`src/rtl/idli_utq_if.sv`:
```
// Slice-serial handshake bundle between execution unit, UART TX queue and UART TX.
// The slave side is the queue; the master side drives writes and accepts reads.
interface idli_utq_if;
   logic [3:0] i_utq_data;
   logic       i_utq_vld;
   logic       o_utq_acp;
   logic [3:0] o_utq_data;
   logic       o_utq_vld;
   logic       i_utq_acp;

   modport master (
      output i_utq_data, i_utq_vld, i_utq_acp,
      input  o_utq_acp, o_utq_data, o_utq_vld
   );

   modport slave (
      input  i_utq_data, i_utq_vld, i_utq_acp,
      output o_utq_acp, o_utq_data, o_utq_vld
   );
endinterface

```
`src/rtl/idli_utq_m.sv`:
```
// UART TX queue: 16b words in/out as four 4b slices per period, zero added read latency; o_utq_acp stalls the writer when full.
// Optional synchronous flush port i_utq_flush is enabled by defining IDLI_UTQ_FLUSH_EN.
module idli_utq_m #(
   parameter int DEPTH = 4
) (
   input  logic       i_utq_gck,
   input  logic       i_utq_rst,
   input  logic [1:0] i_utq_ctr,
`ifdef IDLI_UTQ_FLUSH_EN
   input  logic       i_utq_flush,
`endif
   idli_utq_if.slave  utq
);
   localparam int PW = $clog2(DEPTH);
   localparam int CW = $clog2(DEPTH + 1);
   localparam logic [CW-1:0] FULL = CW'(DEPTH);

   logic [15:0]   mem [DEPTH];
   logic [PW-1:0] rd_ptr;
   logic [PW-1:0] wr_ptr;
   logic [CW-1:0] count;
   logic          abort;
   logic          last;
   logic          push_ok;
   logic          push_fire;
   logic          pop_fire;
   logic          flush;

   assign last          = &i_utq_ctr;
   assign utq.o_utq_acp = (count != FULL);
   assign utq.o_utq_vld = (count != '0);
   assign push_ok       = utq.i_utq_vld && utq.o_utq_acp;
   // A reset mid-period leaves abort set so the tail of that period cannot commit a torn word.
   assign push_fire     = push_ok && last && !abort;
   assign pop_fire      = utq.o_utq_vld && utq.i_utq_acp && last;

`ifdef IDLI_UTQ_FLUSH_EN
   assign flush = i_utq_flush && last;
`else
   assign flush = 1'b0;
`endif

   always_ff @(posedge i_utq_gck) begin
      if (push_ok) begin
         mem[wr_ptr][{i_utq_ctr, 2'b00} +: 4] <= utq.i_utq_data;
      end
   end

   always_comb begin
      utq.o_utq_data = 4'h0;
      if (utq.o_utq_vld) begin
         utq.o_utq_data = mem[rd_ptr][{i_utq_ctr, 2'b00} +: 4];
      end
   end

   always_ff @(posedge i_utq_gck) begin
      if (i_utq_rst) begin
         rd_ptr <= '0;
         wr_ptr <= '0;
         count  <= '0;
         abort  <= !last;
      end else begin
         if (last) begin
            abort <= 1'b0;
         end
         if (flush) begin
            rd_ptr <= '0;
            wr_ptr <= '0;
            count  <= '0;
         end else begin
            if (push_fire) begin
               wr_ptr <= wr_ptr + PW'(1);
            end
            if (pop_fire) begin
               rd_ptr <= rd_ptr + PW'(1);
            end
            if (push_fire && !pop_fire) begin
               count <= count + CW'(1);
            end else if (pop_fire && !push_fire) begin
               count <= count - CW'(1);
            end
         end
      end
   end

`ifndef SYNTHESIS
   logic chk_ok;
   logic vld_q;
   logic acp_q;

   always_ff @(posedge i_utq_gck) begin
      chk_ok <= !i_utq_rst;
      vld_q  <= utq.i_utq_vld;
      acp_q  <= utq.i_utq_acp;
      if (chk_ok && !i_utq_rst && i_utq_ctr != 2'd0) begin
         assert (utq.i_utq_vld == vld_q);
         assert (utq.i_utq_acp == acp_q);
      end
      if (chk_ok && !i_utq_rst) begin
         assert (count <= FULL);
         assert (!(pop_fire && !push_fire && count == '0));
      end
   end
`endif
endmodule

```
`src/flat_wrapper.sv`:
```
// flat-port wrapper written by rule: the top's interface ports become plain ports
module idli_utq_m_flat 
#(
   parameter int DEPTH = 4
)
  (i_utq_gck, i_utq_rst, i_utq_ctr, utq_i_utq_data, utq_i_utq_vld, utq_i_utq_acp, utq_o_utq_acp, utq_o_utq_data, utq_o_utq_vld);
  idli_utq_if utq_i ();
  input  logic i_utq_gck;
  input  logic i_utq_rst;
  input  logic [1:0] i_utq_ctr;
  input wire logic [$bits(utq_i.i_utq_data)-1:0] utq_i_utq_data;
  input wire logic [$bits(utq_i.i_utq_vld)-1:0] utq_i_utq_vld;
  input wire logic [$bits(utq_i.i_utq_acp)-1:0] utq_i_utq_acp;
  output wire logic [$bits(utq_i.o_utq_acp)-1:0] utq_o_utq_acp;
  output wire logic [$bits(utq_i.o_utq_data)-1:0] utq_o_utq_data;
  output wire logic [$bits(utq_i.o_utq_vld)-1:0] utq_o_utq_vld;
  assign utq_i.i_utq_data = utq_i_utq_data;
  assign utq_i.i_utq_vld = utq_i_utq_vld;
  assign utq_i.i_utq_acp = utq_i_utq_acp;
  assign utq_o_utq_acp = utq_i.o_utq_acp;
  assign utq_o_utq_data = utq_i.o_utq_data;
  assign utq_o_utq_vld = utq_i.o_utq_vld;
  idli_utq_m #(.DEPTH(DEPTH)) u_core (.i_utq_gck(i_utq_gck), .i_utq_rst(i_utq_rst), .i_utq_ctr(i_utq_ctr), .utq(utq_i));
endmodule
```
`config.mk`:
```
export PLATFORM = ihp-sg13g2
export DESIGN_NAME = idli_utq_m_flat
export DESIGN_NICKNAME = d
export VERILOG_FILES = /design/src/rtl/idli_utq_if.sv /design/src/rtl/idli_utq_m.sv /design/src/flat_wrapper.sv
export SDC_FILE = /design/constraint.sdc
export NUM_CORES = 1
export LEC_CHECK = 0
export ABC_AREA = 0
export ABC_CLOCK_PERIOD_IN_PS = 1500
export BUFFER_PORTS_ARGS = -buffer_cell sg13g2_buf_2
export CAP_MARGIN = 20
export CORE_MARGIN = 20
export CORE_UTILIZATION = 60
export CTS_BUF_LIST = sg13g2_buf_8
export CTS_CLUSTER_SIZE = 4
export DETAILED_ROUTE_END_ITERATION = 10
export PLACE_DENSITY_LB_ADDON = 0.25
export SYNTH_ARGS = -nofsm -noshare
export SYNTH_HDL_FRONTEND = slang
export SYNTH_SLANG_ARGS = --single-unit
```
`constraint.sdc`:
```
create_clock -name i_utq_gck -period 1.5 [get_ports i_utq_gck]
set_input_delay 0.3 -clock i_utq_gck [delete_from_list [all_inputs] [get_ports i_utq_gck]]
set_output_delay 0.3 -clock i_utq_gck [all_outputs]
set_load 0.005 [all_outputs]
```
# Yosys cells after proc, flatten, opt, wreduce, memory -nomap -nowiden
# Memories as Yosys holds them, arrays and structs flattened. A register that Yosys moved wholly into a read port is not among the register bits.
# Cells that the tools add are included.
[word_totals] ff_bits=8 latchBits=0 mem_bits_rw=64 mem_bits_ro=0 output_inout_bits=6 word_cells=38 memories=1
[memory_table] memory="u_core.mem" depth=4 word_bits=16 read_ports=1 rd_ports_with_merged_regs=1 wr=1 line="idli_utq_m.sv:18" rtl="logic [15:0] mem [DEPTH];"
[op_classes] addsub=5 mul=0 n_div=0 order_cmp=0 eq_ne=1 n_shift=3 muxes=9 n_bitwise=0 n_reduce_logical=15
[ops] operator="16-bit 2-to-1 mux" n=1
[ops] operator="4-bit by 6-bit variable shift with 16-bit output (first input constant)" n=1
[ops] operator="16-bit by 5-bit variable part select with 4-bit output" n=1
[ops] operator="4-bit by 6-bit variable part select with 16-bit output" n=1
[ops] operator="1-bit logical AND" n=7
[ops] operator="3-bit 2-to-1 mux" n=2
[ops] operator="4-bit negation with 6-bit output" n=1
[ops] operator="2-bit by 1-bit adder with 2-bit output (second input constant)" n=2
[ops] operator="1-bit logical NOT" n=4
[ops] operator="2-bit 2-to-1 mux" n=2
[ops] operator="4-bit 2-to-1 mux" n=1
[ops] operator="2-bit nonzero test" n=2
[ops] operator="3-bit by 1-bit adder with 3-bit output (second input constant)" n=1
[ops] operator="1-bit 2-to-1 mux" n=3
[ops] operator="3-bit inequality test (second input constant)" n=1
[ops] operator="3-bit nonzero test" n=1
[ops] operator="3-bit by 1-bit subtractor with 3-bit output (second input constant)" n=1
[ops] operator="2-bit AND reduction" n=1

# Depth between registers and ports, before layout
# Gate-level depths: netlist (run 1).
[depth] ltp_word=8 depth_mapped=6 ltp_nobuf=5

# Worst setup path before layout (run 1)
# Ideal clock, no wire load.
[synth_path] kind="register -> output" start="register with a tool-made name" end="output utq_o_utq_data[0]" arrival_time_ps=973 required_time_ps=1200 path_slack_ps=227 path_stages_with_launch=6 n_path_buf=2 cell_sequence="dfrbpq_1 > buf_2 > buf_2 > mux4_1 > a22oi_1 > nand2_1"
[synth_lines] element="end, declared" line="flat_wrapper.sv:15" rtl="output wire logic [$bits(utq_i.o_utq_data)-1:0] utq_o_utq_data;"

==> results of run 1 <==
-- layout by cell type (no fill, tap or decap), types with 2 or more instances in the layout --
| master | count |
|---|---|
| tiehi | 74 |
| inv_1 | 12 |
| buf_16 | 2 |
| dfrbpq_1 | 72 |
| buf_2 | 15 |
| and2_1 | 2 |
| xnor2_1 | 3 |
| buf_1 | 13 |
| nand3_1 | 2 |
| a21oi_1 | 2 |
| a22oi_1 | 8 |
| nor2b_1 | 3 |
| nand2_1 | 21 |
| mux2_2 | 12 |
| buf_8 | 22 |
| mux2_1 | 53 |
| mux4_1 | 16 |
| nor3_2 | 8 |
| nor3_1 | 2 |
| xor2_1 | 5 |
| o21ai_1 | 3 |
| nor2_1 | 11 |
| dfrbpq_2 | 2 |
-- layer usage --
layer / track usage [%] / vias to the layer above / wire (µm)
Metal1: - / 1155 / -
Metal2: 19.6 / 978 / 5880
Metal3: 10.9 / 29 / 4200
Metal4: 0.140 / 0 / 216
Metal5: 0 / - / 0
-- state kept, by name (all words and copies together) (netlist names), named ones only --
| name | count |
|---|---|
| u_core.rd_ptr | 2 |
| u_core.abort | 1 |
| u_core.wr_ptr | 2 |
| u_core.mem | 64 |
| u_core.count | 3 |
-- critical path, cell delays in order, from the launching register on --
cell and delay [ns]:
dfrbpq_2 0.25, buf_16 0.12, mux4_1 0.24, a22oi_1 0.15, nand2_1 0.09, buf_2 0.09
-- how the worst max path moves through the flow --
stage	end	slack [ns]	cells past startpoint
final	utq_o_utq_data[0]	0.03	5
after global routing	utq_o_utq_data[0]	-0.02	5
after CTS	utq_o_utq_data[0]	0.003	5
after detailed placement	utq_o_utq_data[0]	0.08	6
after global placement	utq_o_utq_data[0]	0.09	6
after floorplan	utq_o_utq_data[0]	0.23	5
-- synth_stat cells (3+ instances only) --
cell | n | area share, %
nor2b_1 | 3 | 0.43
xnor2_1 | 3 | 0.69
xor2_1 | 5 | 1.1
mux2_1 | 53 | 15
mux2_2 | 12 | 3.8
inv_1 | 6 | 0.52
nor3_2 | 3 | 0.78
nand2_1 | 21 | 2.4
nor2_1 | 11 | 1.3
dfrbpq_1 | 74 | 57
buf_1 | 8 | 0.92
o21ai_1 | 3 | 0.43
nor3_1 | 7 | 1.0
mux4_1 | 16 | 9.7
a22oi_1 | 8 | 1.4
-- report_power, final --
| part | total [mW] | switching, mW | internal, mW |
|---|---|---|---|
| clock | 1.36 | 0.523 | 0.835 |
| sequential | 2.95 | 0.0603 | 2.89 |
| combinational | 0.322 | 0.127 | 0.195 |
-- cell type report --
cell class	instances	area, µm²	area share (%)
clock buffer	17	401	5.22
timing repair buffer	35	439	5.72
inverter	6	32.7	0.425
sequential	74	3630	47.3
tie	74	537	6.99
clock inverter	6	32.7	0.425
multi-input combinational	159	2610	34.0
-- cells by family after synthesis --
kind of cell,share of synthesized area (%)
flops,57.4
simple gates,8.11
buf+inv,1.72
mux,28.7
xor+xnor,1.84
other cells,0.115
compound gates,2.09
-- timing repair --
item                                    4_1_cts  5_1_grt
gates resized for setup                       3        7
hold buffers                                  0        0
pin swaps                                     0        3
endpoints found under the setup margin        4       13
cloned                                        0        0
setup buffers                                 0        4
==> flow_summary.toml, run 1 <==
[outcome]
status = "finished with violations"
failed_checks = "max-fanout violations"

[die]
start_util_pct = 62.8
die_y_um = 143
io_pins = 16
rows = 26
die_w_um = 143
tapCellCount = 0
coreArea_mm2 = 0.0100
dieArea_mm2 = 0.0203

[cts]
cts-buffers-inserted = 17
clockBufferDepth = 2
path_clk_slew_ns = 0.03
clk_latency_ns = 0.23
cts.sinks = 74
cts_tree = "built"
htreeDepth = 4
clock-root-buffer = "buf_8"

[sta]
setup_viol = 0
fin_ws_ns = 0.0323
fin_setup_tns_ns = 0
relSlewSlack_pct = 84.9
period_share_pct = 97.8
finalMaxSlewViolations = 0
hold_violations = 0
worstMarginPinSlew_ns = 0.380
worst_hold_slack_ns = 0.196
rsz0062_at_grt = "true"
drv_fanout = 1
final.setup_skew_ns = 0.00337
period_needed_ns = 1.47
fmax_ghz = 0.681

[power]
p_leak_nw = 206
power_mw = 4.63
power.density_mw_per_mm2 = 603
peakVddDrop_v = 0.00372

[worst_hold_path]
min_path_cells = 2
hold_path_class = "input port to flip-flop"
hp-start = "i_utq_rst"
hold_end = "u_core.rd_ptr[0]"

[logic_synthesis]
synth-main-ff-cell = "dfrbpq_1"
synth.distinct_cells = 28
syn-instance-count = 250
synth-seq-cells = 74
syn-cell-area_mm2 = 0.00631
avgSynthCellArea_um2 = 25.2
yosysSeqAreaShare_pct = 57.4
yosys_warnings = 1

[placement]
place_area_mm2 = 0.00709
pre_cts_slack_ns = 0.0763
gp_congestion = 0.472
numPortBuffers = 15
dp_cells = 344
dp_hpwl_mm = 7.58

[global_route]
grt_max_degree = 17
grt.overflow.total = 0
grt_pass1_vias = 2380
antenna_found_initial = 0
grt_first_pass_wirelength_mm = 15.9
track_usage_pct = 7.39

[critical_path]
r2r_slack_ns = 0.16
rr_startpoint = "u_core.count[0]"
end_kind = "output pin"
required_ns = 1.20
critPathLaunchType = "flip-flop"
r2r_end = "u_core.mem[3][6]"
worstPathMaxFanout = 8
arrival_ns = 1.17
path_class = "flip-flop to output pin"
worstRegToRegCells = 6

[final_layout]
drive_gt1_share_pct = 17.5
fill_cells = 376
fin_cells = 371
antennaDiodeCount = 0
fin_util_pct = 76.4
final_area_mm2 = 0.00768
area_growth_pct = 21.6
fin_nets = 377

[detailed_routing]
viasPerCell = 5.83
drt-initial-drc-count = 122
wl_per_cell_um = 27.8
final_antenna_net_count = 0
vias = 2162
drc_errors = 0
finalWirelength_mm = 10.3
dr.pass1.iters = 4

[job]
maxCapViolCount = 0
Note: power is estimated with default switching activity, not from simulation.
==> inputs of run 2 (changes only) <==
- PLACE_DENSITY: default -> 0.89
- PLACE_DENSITY_LB_ADDON: 0.25 -> default
==> flow_summary.toml, run 2 (same netlist as run 1, synthesis figures left out) <==
[global_route]
track_usage_pct = 6.98
grt_max_degree = 17
grt_pass1_vias = 2330
grt_first_pass_wirelength_mm = 15.3
grt.overflow.total = 0
antenna_found_initial = 0

[cts]
ctsHoldBuffers = 0
clock-root-buffer = "buf_8"
cts-buffers-inserted = 17
path_clk_slew_ns = 0.03
cts.sinks = 74
cts_tree = "built"
clockBufferDepth = 2
clk_latency_ns = 0.22
htreeDepth = 4

[sta]
setup_viol = 0
period_needed_ns = 1.44
hold_violations = 0
fmax_ghz = 0.694
final.setup_skew_ns = 0.00396
drv_fanout = 1
fin_ws_ns = 0.0598
period_share_pct = 96.0
relSlewSlack_pct = 82.7
finalMaxSlewViolations = 0
worstMarginPinSlew_ns = 0.434
worst_hold_slack_ns = 0.206

[final_layout]
reg_top3 = "u_core.mem: 64 flops, u_core.count: 3 flops"
fin_nets = 376
multi_input_area_mm2 = 0.00261
layout_common_cells = "tiehi, dfrbpq_1, mux2_1, nand2_1, buf_8"
fill_cells = 392
final_area_mm2 = 0.00756
regMostFlops = "u_core.mem"
layout_commonest_cell = "tiehi"
area_growth_pct = 19.8
area.sequential_mm2 = 0.00363
fin_util_pct = 75.3
antennaDiodeCount = 0
drive_gt1_share_pct = 17.0
largest_register_ffs = 64

[critical_path]
critPathLaunchType = "flip-flop"
rr_startpoint = "u_core.count[0]"
worstRegToRegCells = 5
worstPathMaxFanout = 4
arrival_ns = 1.14
end_kind = "output pin"
path_class = "flip-flop to output pin"
required_ns = 1.20

[detailed_routing]
finalWirelength_mm = 9.85
dr.pass1.iters = 4
wl_per_cell_um = 26.6
final_antenna_net_count = 0
drt-initial-drc-count = 106
viasPerCell = 5.82
vias = 2155
drc_errors = 0

[die]
start_util_pct = 62.8
coreArea_mm2 = 0.0100
rows = 26
io_pins = 16
die_y_um = 143
tapCellCount = 0
dieArea_mm2 = 0.0203
die_w_um = 143

[power]
power.density_mw_per_mm2 = 609
peakVddDrop_v = 0.00362
p_leak_nw = 206

[outcome]
status = "finished with violations"
failed_checks = "max-fanout violations"

[placement]
place_area_mm2 = 0.00703
pre_cts_slack_ns = 0.0619
numPortBuffers = 15
gp_congestion = 0.469
dp_hpwl_mm = 7.46

[worst_hold_path]
min_path_cells = 2
hp-start = "i_utq_rst"
hold_path_class = "input port to flip-flop"

[job]
maxCapViolCount = 0
[run 2: cell count changes in the layout (fill, tap and decap cells not counted), sizes merged]
cell  before  now
buf       52   51
[run 2: stage by stage]
stage / power, mW / TNS, ns / instances
3_3_place_gp: 3.26 / 0 / 344
6_report: 4.60 / 0 / 370
4_1_cts: 4.61 / -0.00765 / 367
5_1_grt: 4.73 / -0.0154 / 370
3_5_place_dp: 3.27 / 0 / 344
2_1_floorplan: 3.19 / 0 / 323
[run 2: cell type report]
cell class | instances | share of cell area (%)
inverters | 6 | 0.432
repair buffers | 34 | 4.29
multi-input cells | 159 | 34.5
flip-flops and latches | 74 | 48.0
clock buffers | 17 | 5.30
tie cells | 74 | 7.10
clock inverters | 6 | 0.432
[run 2: worst max-delay path, cell delays in order, from the launching register on]
cell      delay [ns]
dfrbpq_2        0.24
buf_4           0.15
mux4_1          0.25
a22oi_1         0.10
nand2_1         0.08
buf_2           0.09
[run 2: path summary, 6_finish.rpt]
check                 endpoint  slack (ns)
min           u_core.rd_ptr[1]        0.21
max reg2reg  u_core.mem[1][12]        0.11
max          utq_o_utq_data[0]        0.06
min reg2reg   u_core.mem[3][0]        0.32
[run 2: repair_timing]
action,4_1_cts,5_1_grt
endpoints found under the hold margin,0,0
setup endpoints to repair,4,4
resized for setup,4,9
setup buffers,0,3
pin swaps,0,1
[run 2: per-layer routing]
metal	global-route usage [%]	wire length, µm	vias to the layer above
Metal1	-	-	1145
Metal2	17.6	5490	975
Metal3	10.9	4160	35
Metal4	0.210	197	0
Metal5	0	0	-
[run 2: report_power, final]
group	internal, mW	switching (mW)
clock	0.835	0.509
combinational	0.190	0.126
sequential	2.89	0.0591
total	3.91	0.694
==> inputs of run 3 (changes only) <==
- CORE_UTILIZATION: 60 -> 40
- PLACE_DENSITY: 0.89 -> 0.66
==> flow_summary.toml, run 3 (same netlist as run 1, synthesis figures left out) <==
[global_route]
track_usage_pct = 5.32
grt.overflow.total = 0
grt_max_degree = 17
antenna_found_initial = 0
grt_pass1_vias = 2433
grt_first_pass_wirelength_mm = 16.1

[critical_path]
worstPathCellList = "buf_16 > buf_8 > mux4_1 > a22oi_1 > nand2_2 > buf_2"
required_ns = 1.20
r2r_end = "u_core.mem[0][15]"
worstRegToRegCells = 6
cp_slowest_cell = "dfrbpq_2"
end_kind = "output pin"
r2r_slack_ns = 0.22
rr_startpoint = "u_core.count[0]"
path_class = "flip-flop to output pin"
worstPathMaxFanout = 8
cpPeakStageDelay_ns = 0.21
critPathLaunchType = "flip-flop"
arrival_ns = 1.12

[detailed_routing]
viasPerCell = 5.82
metal2Wirelength_mm = 5.19
drt-initial-drc-count = 71
wl_per_cell_um = 27.3
wl_metal3_mm = 4.69
finalWirelength_mm = 10.2
wl_metal4_um = 303
vias = 2171
final_antenna_net_count = 0
drc_errors = 0
dr.pass1.iters = 4

[sta]
fin_setup_tns_ns = 0
fin_ws_ns = 0.0806
final.setup_skew_ns = 0.00750
period_share_pct = 94.6
period_needed_ns = 1.42
hold_violations = 0
fmax_ghz = 0.705
relSlewSlack_pct = 88.1
rsz0062_at_grt = "true"
drv_fanout = 1
finalMaxSlewViolations = 0
setup_viol = 0
worstMarginPinSlew_ns = 0.298

[final_layout]
final_area_mm2 = 0.00764
fill_cells = 844
fin_nets = 379
regMostFlops = "u_core.mem"
area_growth_pct = 21.1
layout_common_cells = "tiehi, dfrbpq_1, mux2_1, nand2_1, buf_2"
reg_top3 = "u_core.mem: 64 flops, u_core.count: 3 flops"
antennaDiodeCount = 0
largest_register_ffs = 64
layout_commonest_cell = "tiehi"
fin_util_pct = 50.4
drive_gt1_share_pct = 17.7

[placement]
pre_cts_slack_ns = 0.152
dp_hpwl_mm = 7.63
gp_congestion = 0.487
place_area_mm2 = 0.00708
numPortBuffers = 15

[die]
dieArea_mm2 = 0.0274
coreArea_mm2 = 0.0152
io_pins = 16
die_y_um = 166
die_w_um = 166
rows = 32
tapCellCount = 0
start_util_pct = 41.7

[worst_hold_path]
min_path_cells = 2
hp-start = "i_utq_rst"
hold_path_class = "input port to flip-flop"
hold_end = "u_core.count[2]"

[cts]
htreeDepth = 4
cts.sinks = 74
clk_latency_ns = 0.23
clock-root-buffer = "buf_8"
cts-buffers-inserted = 17
ctsHoldBuffers = 0
clockBufferDepth = 2
path_clk_slew_ns = 0.03
cts_tree = "built"

[power]
peakVddDrop_v = 0.00710
p_leak_nw = 511
power.density_mw_per_mm2 = 604

[outcome]
status = "finished with violations"
failed_checks = "max-fanout violations"

[job]
maxCapViolCount = 0
## run 3: cell types whose count changed in the layout (fill, tap and decap cells not counted)
cell     delta
buf_2       +2
buf_8       -1
nor3_1      +1
nand2_1     -1
buf_16      +2
nand2_2     +1
nor3_2      -1
## run 3: cell type report
cell class	instances	area (µm²)	share of cell area (%)
clock buffers	17	401	5.25
clock inverters	6	32.7	0.427
inverters	6	32.7	0.427
multi-input cells	159	2600	34.1
flip-flops and latches	74	3630	47.4
tie cells	74	537	7.03
repair buffers	37	410	5.36
## run 3: worst max-delay path by stage
stage / to / slack (ns)
CTS: utq_o_utq_data[3] / 0.02
floorplan: utq_o_utq_data[0] / 0.23
finish: utq_o_utq_data[3] / 0.08
global route: utq_o_utq_data[2] / -0.003
global placement: utq_o_utq_data[1] / 0.19
detailed placement: utq_o_utq_data[1] / 0.15
## run 3: layer usage
layer,vias to the layer above,part of all wire [%],track usage [%]
Metal1,1150,-,-
Metal2,972,51,12.7
Metal3,47,46,8.80
Metal4,2,3.0,0.244
Metal5,-,0.029,0
## run 3: worst max-delay path, delay by kind of cell (launching register included)
kind            cells  cell delay, ns
flops               1            0.21
buf+inv             3            0.27
simple gates        1            0.09
mux                 1            0.21
compound gates      1            0.13
## run 3: repair_timing
action                     in CTS  in global routing
pin swaps                       0                  1
gates resized for setup         8                  8
setup endpoints to repair       4                  4
setup buffers                   0                  1
cloned                          0                  0
## run 3: power breakdown
group / internal (mW) / switching, mW / total, mW
clock network: 0.835 / 0.518 / 1.35
logic: 0.191 / 0.130 / 0.321
registers: 2.89 / 0.0570 / 2.94
## run 3: stage by stage
step / power [mW] / hold slack [ns] / cells
6_report: 4.62 / 0.202 / 373
5_1_grt: 4.76 / 0.182 / 373
4_1_cts: 4.65 / 0.188 / 372
3_5_place_dp: 3.28 / 0.310 / 349
3_3_place_gp: 3.28 / 0.309 / 349
2_1_floorplan: 3.19 / 0.295 / 323
